===== src/rtl/countdown_display.sv =====
// countdown_display
//   Four-digit BCD countdown timer with a multiplexed seven-segment driver.
//   Both strobes from the board divider are used as clock enables on ClockIn.
//
// Ports
//   ClockIn            board clock (only clock)
//   ResetN             synchronous active-low reset
//   TickDekrementacja  one-cycle enable: decrement while RUNNING
//   TickWyswietlanie   one-cycle enable: advance the scanned digit
//   Load / LoadValue   load four BCD digits (nibbles > 9 clamp to 9), go STOPPED
//   Start / Stop       STOPPED -> RUNNING / RUNNING -> STOPPED
//   Segmenty           {g,f,e,d,c,b,a}, polarity per SEG_ACTIVE_LOW
//   Anody              one-hot digit enable, polarity per ANODE_ACTIVE_LOW
//   Running, Zero      registered status
//   Done               one-cycle pulse when a decrement reaches 0000
//
// state       | meaning
// ------------+-----------------------------------------------
// ST_STOPPED  | count held; Start moves to RUNNING if count != 0
// ST_RUNNING  | count decrements on each TickDekrementacja
// ST_EXPIRED  | count reached 0000 by decrement; only Load exits

module countdown_display #(
  parameter bit ANODE_ACTIVE_LOW = 1'b1,
  parameter bit SEG_ACTIVE_LOW   = 1'b1
) (
  input  logic        ClockIn,
  input  logic        ResetN,
  input  logic        TickDekrementacja,
  input  logic        TickWyswietlanie,
  input  logic        Load,
  input  logic [15:0] LoadValue,
  input  logic        Start,
  input  logic        Stop,
  output logic [6:0]  Segmenty,
  output logic [3:0]  Anody,
  output logic        Running,
  output logic        Zero,
  output logic        Done
);

  typedef enum logic [1:0] {
    ST_STOPPED = 2'd0,
    ST_RUNNING = 2'd1,
    ST_EXPIRED = 2'd2
  } state_t;

  // Active-low code for digit 0 and the matching anode pattern for digit 0;
  // these are the reset values of the display registers.
  localparam logic [6:0] SEG_RST = SEG_ACTIVE_LOW   ? 7'b1000000 : 7'b0111111;
  localparam logic [3:0] AN_RST  = ANODE_ACTIVE_LOW ? 4'b1110    : 4'b0001;

  state_t      state_q, state_d;
  logic [15:0] cnt_q, cnt_d;
  logic [1:0]  idx_q, idx_d;
  logic [6:0]  seg_q, seg_d;
  logic [3:0]  an_q, an_d;
  logic        running_q, running_d;
  logic        zero_q, zero_d;
  logic        done_q, done_d;

  logic [3:0]  digit_sel;
  logic [6:0]  seg_raw;
  logic [3:0]  an_onehot;

  function automatic logic [15:0] bcd_clamp(input logic [15:0] v);
    logic [15:0] r;
    r = v;
    for (int i = 0; i < 4; i++) begin
      if (v[i*4 +: 4] > 4'd9) r[i*4 +: 4] = 4'd9;
    end
    return r;
  endfunction

  // Ripple-borrow BCD decrement: a zero digit wraps to 9 and borrows
  // from the next digit up.
  function automatic logic [15:0] bcd_dec(input logic [15:0] v);
    logic [15:0] r;
    logic        borrow;
    r      = v;
    borrow = 1'b1;
    for (int i = 0; i < 4; i++) begin
      if (borrow) begin
        if (v[i*4 +: 4] == 4'd0) begin
          r[i*4 +: 4] = 4'd9;
        end else begin
          r[i*4 +: 4] = v[i*4 +: 4] - 4'd1;
          borrow      = 1'b0;
        end
      end
    end
    return r;
  endfunction

  // Active-low {g,f,e,d,c,b,a}; codes above 9 cannot occur after clamping
  // and are shown blank.
  function automatic logic [6:0] seg_code(input logic [3:0] d);
    logic [6:0] c;
    case (d)
      4'd0:    c = 7'b1000000;
      4'd1:    c = 7'b1111001;
      4'd2:    c = 7'b0100100;
      4'd3:    c = 7'b0110000;
      4'd4:    c = 7'b0011001;
      4'd5:    c = 7'b0010010;
      4'd6:    c = 7'b0000010;
      4'd7:    c = 7'b1111000;
      4'd8:    c = 7'b0000000;
      4'd9:    c = 7'b0010000;
      default: c = 7'b1111111;
    endcase
    return c;
  endfunction

  always_comb begin
    state_d = state_q;
    cnt_d   = cnt_q;
    if (Load) begin
      cnt_d   = bcd_clamp(LoadValue);
      state_d = ST_STOPPED;
    end else begin
      case (state_q)
        ST_STOPPED: begin
          if (!Stop && Start && (cnt_q != 16'h0000)) state_d = ST_RUNNING;
        end
        ST_RUNNING: begin
          if (Stop) begin
            state_d = ST_STOPPED;
          end else if (TickDekrementacja) begin
            cnt_d = bcd_dec(cnt_q);
            if (cnt_d == 16'h0000) state_d = ST_EXPIRED;
          end
        end
        default: ;
      endcase
    end
  end

  always_comb begin
    running_d = (state_d == ST_RUNNING);
    zero_d    = (cnt_d == 16'h0000);
    // Load always lands in STOPPED, so Done can only come from a decrement.
    done_d    = (state_d == ST_EXPIRED) && (state_q != ST_EXPIRED);
  end

  // The display registers are driven from idx_q and cnt_q so anode and
  // segment data always move together, one edge after the index/count.
  always_comb begin
    idx_d     = idx_q + {1'b0, TickWyswietlanie};
    digit_sel = cnt_q[{idx_q, 2'b00} +: 4];
    seg_raw   = seg_code(digit_sel);
    an_onehot = 4'b0001 << idx_q;
    seg_d     = SEG_ACTIVE_LOW   ? seg_raw   : ~seg_raw;
    an_d      = ANODE_ACTIVE_LOW ? ~an_onehot : an_onehot;
  end

  always_ff @(posedge ClockIn) begin
    if (!ResetN) begin
      state_q   <= ST_STOPPED;
      cnt_q     <= 16'h0000;
      idx_q     <= 2'd0;
      seg_q     <= SEG_RST;
      an_q      <= AN_RST;
      running_q <= 1'b0;
      zero_q    <= 1'b1;
      done_q    <= 1'b0;
    end else begin
      state_q   <= state_d;
      cnt_q     <= cnt_d;
      idx_q     <= idx_d;
      seg_q     <= seg_d;
      an_q      <= an_d;
      running_q <= running_d;
      zero_q    <= zero_d;
      done_q    <= done_d;
    end
  end

  assign Segmenty = seg_q;
  assign Anody    = an_q;
  assign Running  = running_q;
  assign Zero     = zero_q;
  assign Done     = done_q;

endmodule


===== config.mk =====
export PLATFORM = asap7
export DESIGN_NAME = countdown_display
export DESIGN_NICKNAME = d
export VERILOG_FILES = /design/src/rtl/countdown_display.sv
export SDC_FILE = /design/constraint.sdc
export NUM_CORES = 1
export LEC_CHECK = 0
export BUFFER_PORTS_ARGS = -buffer_cell BUFx2_ASAP7_75t_R
export CAP_MARGIN = 25
export CORE_MARGIN = 1
export CORE_UTILIZATION = 40
export CORNER = BC
export CTS_CLUSTER_SIZE = 14
export DETAILED_ROUTE_END_ITERATION = 16
export GPL_TIMING_DRIVEN = 0
export PLACE_DENSITY = 0.61
export SLEW_MARGIN = 0
export SYNTH_ARGS = -nofsm -noshare
export SYNTH_HDL_FRONTEND = slang
export SYNTH_SLANG_ARGS = --single-unit

===== constraint.sdc =====
# times in ps, capacitances in fF
create_clock -name ClockIn -period 482 [get_ports ClockIn]
set_input_delay 96.4 -clock ClockIn [delete_from_list [all_inputs] [get_ports ClockIn]]
set_output_delay 96.4 -clock ClockIn [all_outputs]
set_load 2 [all_outputs]

==> results of run 1 <==
area by class of cell:
| cell class | instances | area, sq um |
|---|---|---|
| fill | 449 | 44.9 |
| clock buffer | 7 | 0.831 |
| timing repair buffer | 36 | 2.62 |
| multi-input combinational | 202 | 21.9 |
| sequential | 34 | 9.91 |
| tap | 68 | 1.98 |
| buffer | 17 | 1.40 |
| inverter | 40 | 1.75 |
worst max-delay path by stage:
stage	from	to	depth (start not counted)
finish	cnt_q[2]$_SDFF_PN0_	Zero$_SDFF_PN1_	6
global placement	TickDekrementacja	Zero$_SDFF_PN1_	7
CTS	cnt_q[2]$_SDFF_PN0_	Zero$_SDFF_PN1_	6
floorplan	TickDekrementacja	Zero$_SDFF_PN1_	6
global route	cnt_q[2]$_SDFF_PN0_	Zero$_SDFF_PN1_	6
detailed placement	TickDekrementacja	Zero$_SDFF_PN1_	7
logic make-up after synthesis:
kind of cell,synth area share
buf+inv,0.0902
compound gates,0.265
simple gates,0.333
flops,0.284
xor+xnor,0.0275
state kept, by name, indices dropped and copies added (netlist names):
| register | flops |
|---|---|
| Anody | 4 |
| Done | 1 |
| Running | 1 |
| Segmenty | 7 |
| Zero | 1 |
| cnt_q | 16 |
| idx_q | 2 |
| state_q | 2 |
per-stage QoR:
step	setup WS, ps	area [sq um]	hold slack [ps]
after floorplan	229	34.9	52.2
after global placement	203	39.5	54.5
after detailed placement	203	39.5	54.4
after CTS	243	40.4	54.9
after global routing	237	40.4	56.9
final	242	40.4	55.3
critical path: cells and delay by family, from the launching register on:
kind | cells | cell delay (ps)
AOI/OAI and AO/OA | 3 | 72
DFF | 1 | 58
and+or+nand+nor | 3 | 107
metal layers:
| layer | global-route usage | up-vias |
|---|---|---|
| M1 | - | 1112 |
| M2 | 0.156 | 1427 |
| M3 | 0.141 | 153 |
| M4 | 0.0241 | 20 |
| M5 | 0.0187 | 0 |
| M6 | 0 | 0 |
| M7 | 0 | - |
cells in the final DEF, fill, tap and decap left out, drive strengths merged:
cell / Yosys / layout
AO221: 1 / 1
DFFHQN: 34 / 34
AND5: 11 / 11
AOI211: 4 / 4
AO22: 1 / 1
NAND2: 18 / 18
XNOR2: 5 / 5
AND4: 12 / 12
OA211: 15 / 15
XOR2: 1 / 1
NOR3: 1 / 1
OR5: 1 / 1
INV: 40 / 40
AND3: 13 / 13
OR3: 8 / 8
NOR2: 25 / 25
OR4: 5 / 5
AOI21: 3 / 3
OAI21: 6 / 6
AO21: 20 / 20
BUF: 17 / 60
AND2: 17 / 17
OR2: 6 / 6
OA21: 16 / 16
OA31: 4 / 4
AOI221: 2 / 2
AO31: 3 / 3
AO32: 1 / 1
NAND3: 3 / 3
power groups by stage:
stage / clock, mW / combinational [mW] / sequential (mW)
floorplan: 0 / 0.0795 / 0.126
global placement: 0 / 0.0964 / 0.127
detailed placement: 0 / 0.0966 / 0.127
CTS: 0.0793 / 0.0969 / 0.123
global route: 0.0823 / 0.101 / 0.123
finish: 0.0787 / 0.0967 / 0.123
==> impl_metrics.toml, run 1 <==
[drt]
route.m4.wl_microns = 72
firstDrtPassIters = 2
m3WireLength_microns = 345
vias = 2712
antenna_left = 0
drt-total-wl_microns = 709
top_layer_used = "M5"
first_iter_violations = 40
drc = 0
wl_m2_microns = 271
viasPerCell = 6.71
routedWlPerCell_microns = 1.75

[final_layout]
drive_above_1_share = 0.390
antennaDiodeCount = 0
fin_cells = 404
area_growth_pct = 15.6
final_util = 0.473
fin_nets = 359

[logic_synthesis]
synth_area_per_cell_sq_um = 0.119
ys_top_cells_by_area = "DFFHQNx1, NOR2x1, AO21x1"
synth.most_common_cell = "INVx1"
synth-main-ff-cell = "DFFHQNx1"
synth-seq-cells = 34
syn-num-nets = 316
synth_warnings = 1
synth_top_area_share = 0.284
async_reset_ff_frac = 0
yosysTopAreaCell = "DFFHQNx1"
yosys-top-cells-count = "INVx1, DFFHQNx1, NOR2x1, AO21x1, NAND2x1"
syn_area_sq_um = 34.9
ys_types = 34
synthCells = 293
synth-seq-area-share = 0.284

[setup_path]
start_kind = "flip-flop"
path_cells = "AND5x2 -> AND4x2 -> AND4x2 -> AOI221x1 -> OA211x2 -> AO31x2"
required_ps = 521
crit_path_max_incr_delay_ps = 58
critPathMaxFanout = 7
arrival_ps = 278
crit_path_end_kind = "flip-flop"
crit_top_cell = "AND4x2"
crit_type = "reg2reg"
r2r_end = "Zero$_SDFF_PN1_"
r2r_cells = 6
critPathSlowestCell = "DFFHQNx1"
rrSetupSlack_ps = 242
r2r_start = "cnt_q[2]$_SDFF_PN0_"

[sta]
slew_headroom = 0.769
finClkSkew_ps = 3.38
finalSetupTns_ps = 0
fmax_mhz = 4170
slew_viol_final = 0
setup_viol = 0
hold_violations = 0
finalCritPeriodShare = 0.497
post-route-min-period_ps = 240
worstMarginPinSlew_ps = 73.8
rsz0062_at_grt = "false"

[power_and_ir_drop]
p_leak_nw = 24.4
powerDensity_mw_per_mm2 = 7390
combPwrFrac = 0.324
sw_frac_of_total = 0.308
netSwitchingPower_uw = 91.7
p_int_uw = 206
seq_power_share = 0.412
total_power_uw = 298
pwr-share-clk = 0.264
ir_drop_v = 0.00163

[global_routing]
grt_max_degree = 11
grt_overflow = 0
grt_pass1_wl_mm = 1.14
gr-usage-all-layers = 0.0699
grt_pass1_vias = 2493

[worst_hold_path]
hold_class = "reg2reg"
worstHoldPathCells = 2
min_to = "Running$_SDFF_PN0_"
hp-start = "state_q[1]$_SDFF_PN0_"

[clock_tree]
htreeDepth = 2
hold_buffers = 0
cts_buffer_depth = 2
clk_pin_slew_ps = 25
cts_setup_buffers = 0
tritoncts = "built"
numClockSinks = 34
clk_latency_ps = 38
cts_buffers = 5
cts_resized = 0
cts-root-buf = "BUFx2"

[placement]
gp_congestion = 0.529
dp_hpwl_microns = 552
port-buffer-count = 36
dp.cells = 397

[floorplan]
die_y_microns = 11.3
die_w_microns = 11.3
std_cell_rows = 34
initial_core_util = 0.410
core_sq_um = 85.3
num_io_pins = 37
die-area_sq_um = 129

[outcome]
status = "completed"

[flow_run]
maxCapViolations = 0
Power figures use the tool's default switching activity.
==> run 2: changes to the inputs <==
--- a/config.mk
+++ b/config.mk
@@ -5,6 +5,7 @@
 export SDC_FILE = /design/constraint.sdc
 export NUM_CORES = 1
 export LEC_CHECK = 0
+export ABC_AREA = 1
 export BUFFER_PORTS_ARGS = -buffer_cell BUFx2_ASAP7_75t_R
 export CAP_MARGIN = 25
 export CORE_MARGIN = 1
==> constraint.sdc (replaced) <==
# times in ps, capacitances in fF
create_clock -name ClockIn -period 230 [get_ports ClockIn]
set_input_delay 46 -clock ClockIn [delete_from_list [all_inputs] [get_ports ClockIn]]
set_output_delay 46 -clock ClockIn [all_outputs]
set_load 2 [all_outputs]
==> run 2 against run 1 <==
Net effect:
- die area up 1.2%
- register-to-register slack worse by 230 ps
- sequential share of layout area fell by 0.97 points
- largest cell class unchanged
- clock skew fell by 0.22 ps
==> impl_metrics.toml, run 2 <==
[drt]
drc = 0
wl_m2_microns = 273
route.m4.wl_microns = 43
firstDrtPassIters = 4
vias = 2470
routedWlPerCell_microns = 1.50
drt-total-wl_microns = 643
first_iter_violations = 29
m3WireLength_microns = 305
antenna_left = 0
viasPerCell = 5.77

[power_and_ir_drop]
total_power_uw = 639
powerDensity_mw_per_mm2 = 15100
p_leak_nw = 26.6
ir_drop_v = 0.00523

[logic_synthesis]
yosysTopAreaCell = "DFFHQNx1"
async_reset_ff_frac = 0
synth_area_per_cell_sq_um = 0.115
ys_top_cells_by_area = "DFFHQNx1, NAND2x1, NOR2x1"
synth-main-ff-cell = "DFFHQNx1"
yosys-top-cells-count = "INVx1, NAND2x1, NOR2x1, DFFHQNx1, OAI21x1"
syn_area_sq_um = 35.4
ys_types = 27
synth-seq-area-share = 0.280
syn-num-nets = 331
synthCells = 308
synth-seq-cells = 34
synth.most_common_cell = "INVx1"
synth_top_area_share = 0.280
synth_warnings = 1

[global_routing]
grt_max_degree = 12
grt_pass1_vias = 2411
gr-usage-all-layers = 0.0625
grt_overflow = 0
grt_pass1_wl_mm = 1.08

[placement]
gp_congestion = 0.536
pre_cts_slack_ps = -11.3
port-buffer-count = 36
dp_hpwl_microns = 526

[clock_tree]
clk_latency_ps = 39
htreeDepth = 2
cts-root-buf = "BUFx2"
clk_pin_slew_ps = 26
numClockSinks = 34
cts_buffer_depth = 2
cts_buffers = 5
tritoncts = "built"

[setup_path]
start_kind = "flip-flop"
rrSetupSlack_ps = 9
r2r_start = "cnt_q[0]$_SDFF_PN0_"
arrival_ps = 252
worstSetupStartpoint = "cnt_q[0]$_SDFF_PN0_"
path_cells = "NAND2x2 -> NOR2x2 -> NAND2x2 -> NOR3x2 -> NAND2x1 -> NOR2x1 -> AND2x2 -> OAI21x1 -> NAND2x1 -> OAI21x1"
critPathMaxFanout = 6
crit_type = "reg2reg"
required_ps = 261
critPathSlowestCell = "DFFHQNx1"
crit_path_max_incr_delay_ps = 50
crit_path_end_kind = "flip-flop"

[final_layout]
register_area_sq_um = 9.96
multiInputGateArea_sq_um = 22.8
final_common_cell = "INVx1"
regMostFlops = "cnt_q"
final_util = 0.492
area_growth_pct = 19.2
antennaDiodeCount = 0
final_cell_mix = "INVx1, NAND2x1, BUFx2, NOR2x1, DFFHQNx1"
largest_register_ffs = 16
nFillCells = 476
drive_above_1_share = 0.319
fin_nets = 382

[worst_hold_path]
hold_class = "in2reg"
hp-start = "ResetN"

[sta]
setup_ws_ps = 8.71
hold_violations = 0
slew_viol_final = 0
finalCritPeriodShare = 0.962
finClkSkew_ps = 3.16
whs_ps = 20.9
rsz0062_at_grt = "false"
fmax_mhz = 4520
worstMarginPinSlew_ps = 79.1
slew_headroom = 0.753
post-route-min-period_ps = 221
setup_viol = 0

[floorplan]
die_w_microns = 11.4
num_io_pins = 37
std_cell_rows = 34
die-area_sq_um = 130
initial_core_util = 0.413
die_y_microns = 11.4
core_sq_um = 85.8

[flow_run]
maxCapViolations = 0

[outcome]
status = "completed"
==> run 2: changes by cell type after synthesis, moves of 7 or more <==
cell | before | now
AND4x1 | 10 | 3
AND5x1 | 10 | 0
AO21x1 | 20 | 9
AOI21x1 | 3 | 20
BUFx2 | 14 | 3
INVx1 | 40 | 47
NAND2x1 | 18 | 45
NOR2x1 | 24 | 43
OA211x2 | 15 | 0
OAI21x1 | 6 | 21
==> run 2: timing repair <==
| action | 4_1_cts | 5_1_grt |
|---|---|---|
| setup buffers | 4 | 4 |
| endpoints found under the setup margin | 1 | 3 |
| hold buffers | 0 | 0 |
| resized for setup | 0 | 6 |
| pin swaps | 2 | 1 |
==> run 2: kinds of logic (layout without fill, tap and decap cells) <==
family / Yosys count / in the layout / share of synthesized area
AO/OA/AOI/OAI: 67 / 67 / 0.214
buffers and inverters: 59 / 111 / 0.0827
XOR/XNOR: 5 / 5 / 0.0226
flip-flops: 34 / 34 / 0.280
AND/OR/NAND/NOR: 143 / 143 / 0.401
==> run 2: cell type report <==
type                       instances  area share
multi-input combinational        215       0.539
sequential                        34       0.236
timing repair buffer              44      0.0815
inverter                          53      0.0580
tap                               68      0.0470
clock buffer                       8      0.0273
buffer                             6      0.0114
==> run 2: stage by stage <==
step           TNS [ps]  instance area, sq um  cells
5_1_grt               0                  42.2    428
6_report              0                  42.2    428
3_3_place_gp      -10.4                  40.0    412
3_5_place_dp      -11.3                  40.0    412
2_1_floorplan         0                  35.4    308
4_1_cts               0                  41.6    424
==> run 2: layer usage <==
layer,share of wire,vias to the layer above,global-route usage
M7,0,-,0
M4,0.067,23,0.0195
M1,-,1068,-
M6,0,0,0
M2,0.42,1283,0.143
M5,0.031,0,0.0187
M3,0.47,96,0.122
==> run 2: power by group <==
part / leakage [nW] / internal [mW] / total, mW / switching, mW
Combinational: 20.1 / 0.0724 / 0.180 / 0.107
Clock: 0.989 / 0.127 / 0.208 / 0.0815
Sequential: 5.50 / 0.239 / 0.251 / 0.0123
==> run 2: critical path: cells and delay by family, from the launching register on <==
kind / cells / cell delay (ps)
AOI/OAI and AO/OA: 2 / 22
DFF: 1 / 50
and+or+nand+nor: 8 / 138
==> run 2: final timing paths <==
path,endpoint,cells past startpoint
setup / recovery,Zero$_SDFF_PN1_,10
hold / removal,Segmenty[2]$_SDFF_PN0_,2
setup reg to reg,Zero$_SDFF_PN1_,10
hold reg to reg,cnt_q[10]$_SDFF_PN0_,3
==> run 3: changes to the inputs <==
--- a/config.mk
+++ b/config.mk
@@ -13,7 +13,7 @@
 export CORNER = BC
 export CTS_CLUSTER_SIZE = 14
 export DETAILED_ROUTE_END_ITERATION = 16
-export GPL_TIMING_DRIVEN = 0
+export GPL_TIMING_DRIVEN = 1
 export PLACE_DENSITY = 0.61
 export SLEW_MARGIN = 0
 export SYNTH_ARGS = -nofsm -noshare
==> run 3 against run 2 <==
Net effect:
- combinational power about the same
- count of clock-buffer cells in the layout did not move
- via count increased by 1.8%
- sequential share of layout area fell by 0.055 points
- total power fell by 0.29%
- first-iteration DRC count is 14% higher
- die area unchanged
- critical path type unchanged
- critical endpoint unchanged
- largest power group unchanged
==> impl_metrics.toml, run 3 (same netlist as run 2, synthesis figures left out) <==
[outcome]
status = "completed"

[floorplan]
die-area_sq_um = 130
std_cell_rows = 34
die_w_microns = 11.4
num_io_pins = 37
core_sq_um = 85.8
die_y_microns = 11.4
initial_core_util = 0.413

[setup_path]
rrSetupSlack_ps = 11
crit_path_end_kind = "flip-flop"
r2r_cells = 10
crit_path_max_incr_delay_ps = 50
crit_type = "reg2reg"
critPathMaxFanout = 6
required_ps = 260
worstSetupPathDepth = 10
path_cells = "NAND2x2 -> NOR2x2 -> NAND2x2 -> NOR3x2 -> NAND2x1 -> NOR2x1 -> AND2x2 -> OAI21x1 -> NAND2x1 -> OAI21x1"
critPathSlowestCell = "DFFHQNx1"
r2r_end = "Zero$_SDFF_PN1_"
crit_family = "simple AND/OR/NAND/NOR gates"
critPathBufInv = 0
r2r_start = "cnt_q[2]$_SDFF_PN0_"
start_kind = "flip-flop"
endpoint = "Zero$_SDFF_PN1_"
arrival_ps = 250
worstSetupStartpoint = "cnt_q[2]$_SDFF_PN0_"

[clock_tree]
numClockSinks = 34
clk_latency_ps = 39
tritoncts = "built"
cts-root-buf = "BUFx2"
cts_buffer_depth = 2
cts_buffers = 5
htreeDepth = 2
hold_buffers = 0
clk_pin_slew_ps = 26
cts_setup_buffers = 0
cts_resized = 0

[final_layout]
area_growth_pct = 18.9
largest_register_ffs = 16
regMostFlops = "cnt_q"
final_cell_mix = "INVx1, NAND2x1, NOR2x1, BUFx2, DFFHQNx1"
nFillCells = 488
drive_above_1_share = 0.305
fin_nets = 383
antennaDiodeCount = 0
final_common_cell = "INVx1"

[drt]
drt-total-wl_microns = 649
vias = 2515
first_iter_violations = 33
viasPerCell = 5.86
drc = 0
firstDrtPassIters = 3
routedWlPerCell_microns = 1.51
antenna_left = 0

[sta]
setup_viol = 0
post-route-min-period_ps = 219
finClkSkew_ps = 4.05
rsz0062_at_grt = "false"
setup_ws_ps = 10.5
finalCritPeriodShare = 0.954
fmax_mhz = 4560
whs_ps = 22.0
hold_violations = 0
worstMarginPinSlew_ps = 80.5
slew_headroom = 0.748
finalSetupTns_ps = 0
slew_viol_final = 0

[worst_hold_path]
hp-start = "TickWyswietlanie"
hold_class = "in2reg"

[placement]
gp_congestion = 0.560
pre_cts_slack_ps = 9.89
dp_hpwl_microns = 537
port-buffer-count = 36

[global_routing]
grt_pass1_wl_mm = 1.10
grt_pass1_vias = 2443
grt_overflow = 0
grt_max_degree = 17
gr-usage-all-layers = 0.0645

[power_and_ir_drop]
ir_drop_v = 0.00356
p_leak_nw = 26.6
powerDensity_mw_per_mm2 = 15100

[flow_run]
maxCapViolations = 0
-- run 3: cell type report --
type	instances	area [sq um]	share of cell area
inverter	53	2.45	0.0581
timing repair buffer	51	4.05	0.0962
clock buffer	8	1.15	0.0273
tap	68	1.98	0.0471
multi-input combinational	215	22.6	0.536
sequential	34	9.91	0.235
-- run 3: through the flow --
step           std cells  power, mW  utilization  cell area, sq um
2_1_floorplan        308      0.401            -              35.4
3_3_place_gp         421      0.439        0.478              41.0
3_5_place_dp         421      0.439        0.478              41.0
4_1_cts              429      0.643        0.491              42.1
5_1_grt              429      0.659        0.491              42.1
6_report             429      0.637        0.491              42.1
-- run 3: how the worst min path moves through the flow --
stage / endpoint / slack [ps] / cells after the start
2_1_floorplan: Segmenty[2]$_SDFF_PN0_ / 46 / 1
3_3_place_gp: cnt_q[10]$_SDFF_PN0_ / 56 / 3
3_5_place_dp: cnt_q[10]$_SDFF_PN0_ / 57 / 3
4_1_cts: idx_q[0]$_SDFF_PN0_ / 21 / 2
5_1_grt: idx_q[0]$_SDFF_PN0_ / 19 / 2
6_report: idx_q[0]$_SDFF_PN0_ / 22 / 2
-- run 3: where the power goes --
| group | switching, mW | internal (mW) | total [mW] |
|---|---|---|---|
| Clock | 0.0813 | 0.127 | 0.208 |
| Sequential | 0.0108 | 0.239 | 0.250 |
| Combinational | 0.108 | 0.0723 | 0.180 |
| Total | 0.200 | 0.438 | 0.637 |
-- run 3: metal layers --
metal / part of all wire / vias up / wire (microns) / track usage
M1: - / 1070 / - / -
M2: 0.42 / 1329 / 271 / 0.148
M3: 0.49 / 93 / 316 / 0.125
M4: 0.062 / 23 / 40 / 0.0210
M5: 0.032 / 0 / 21 / 0.0202
M6: 0 / 0 / 0 / 0
M7: 0 / - / 0 / 0
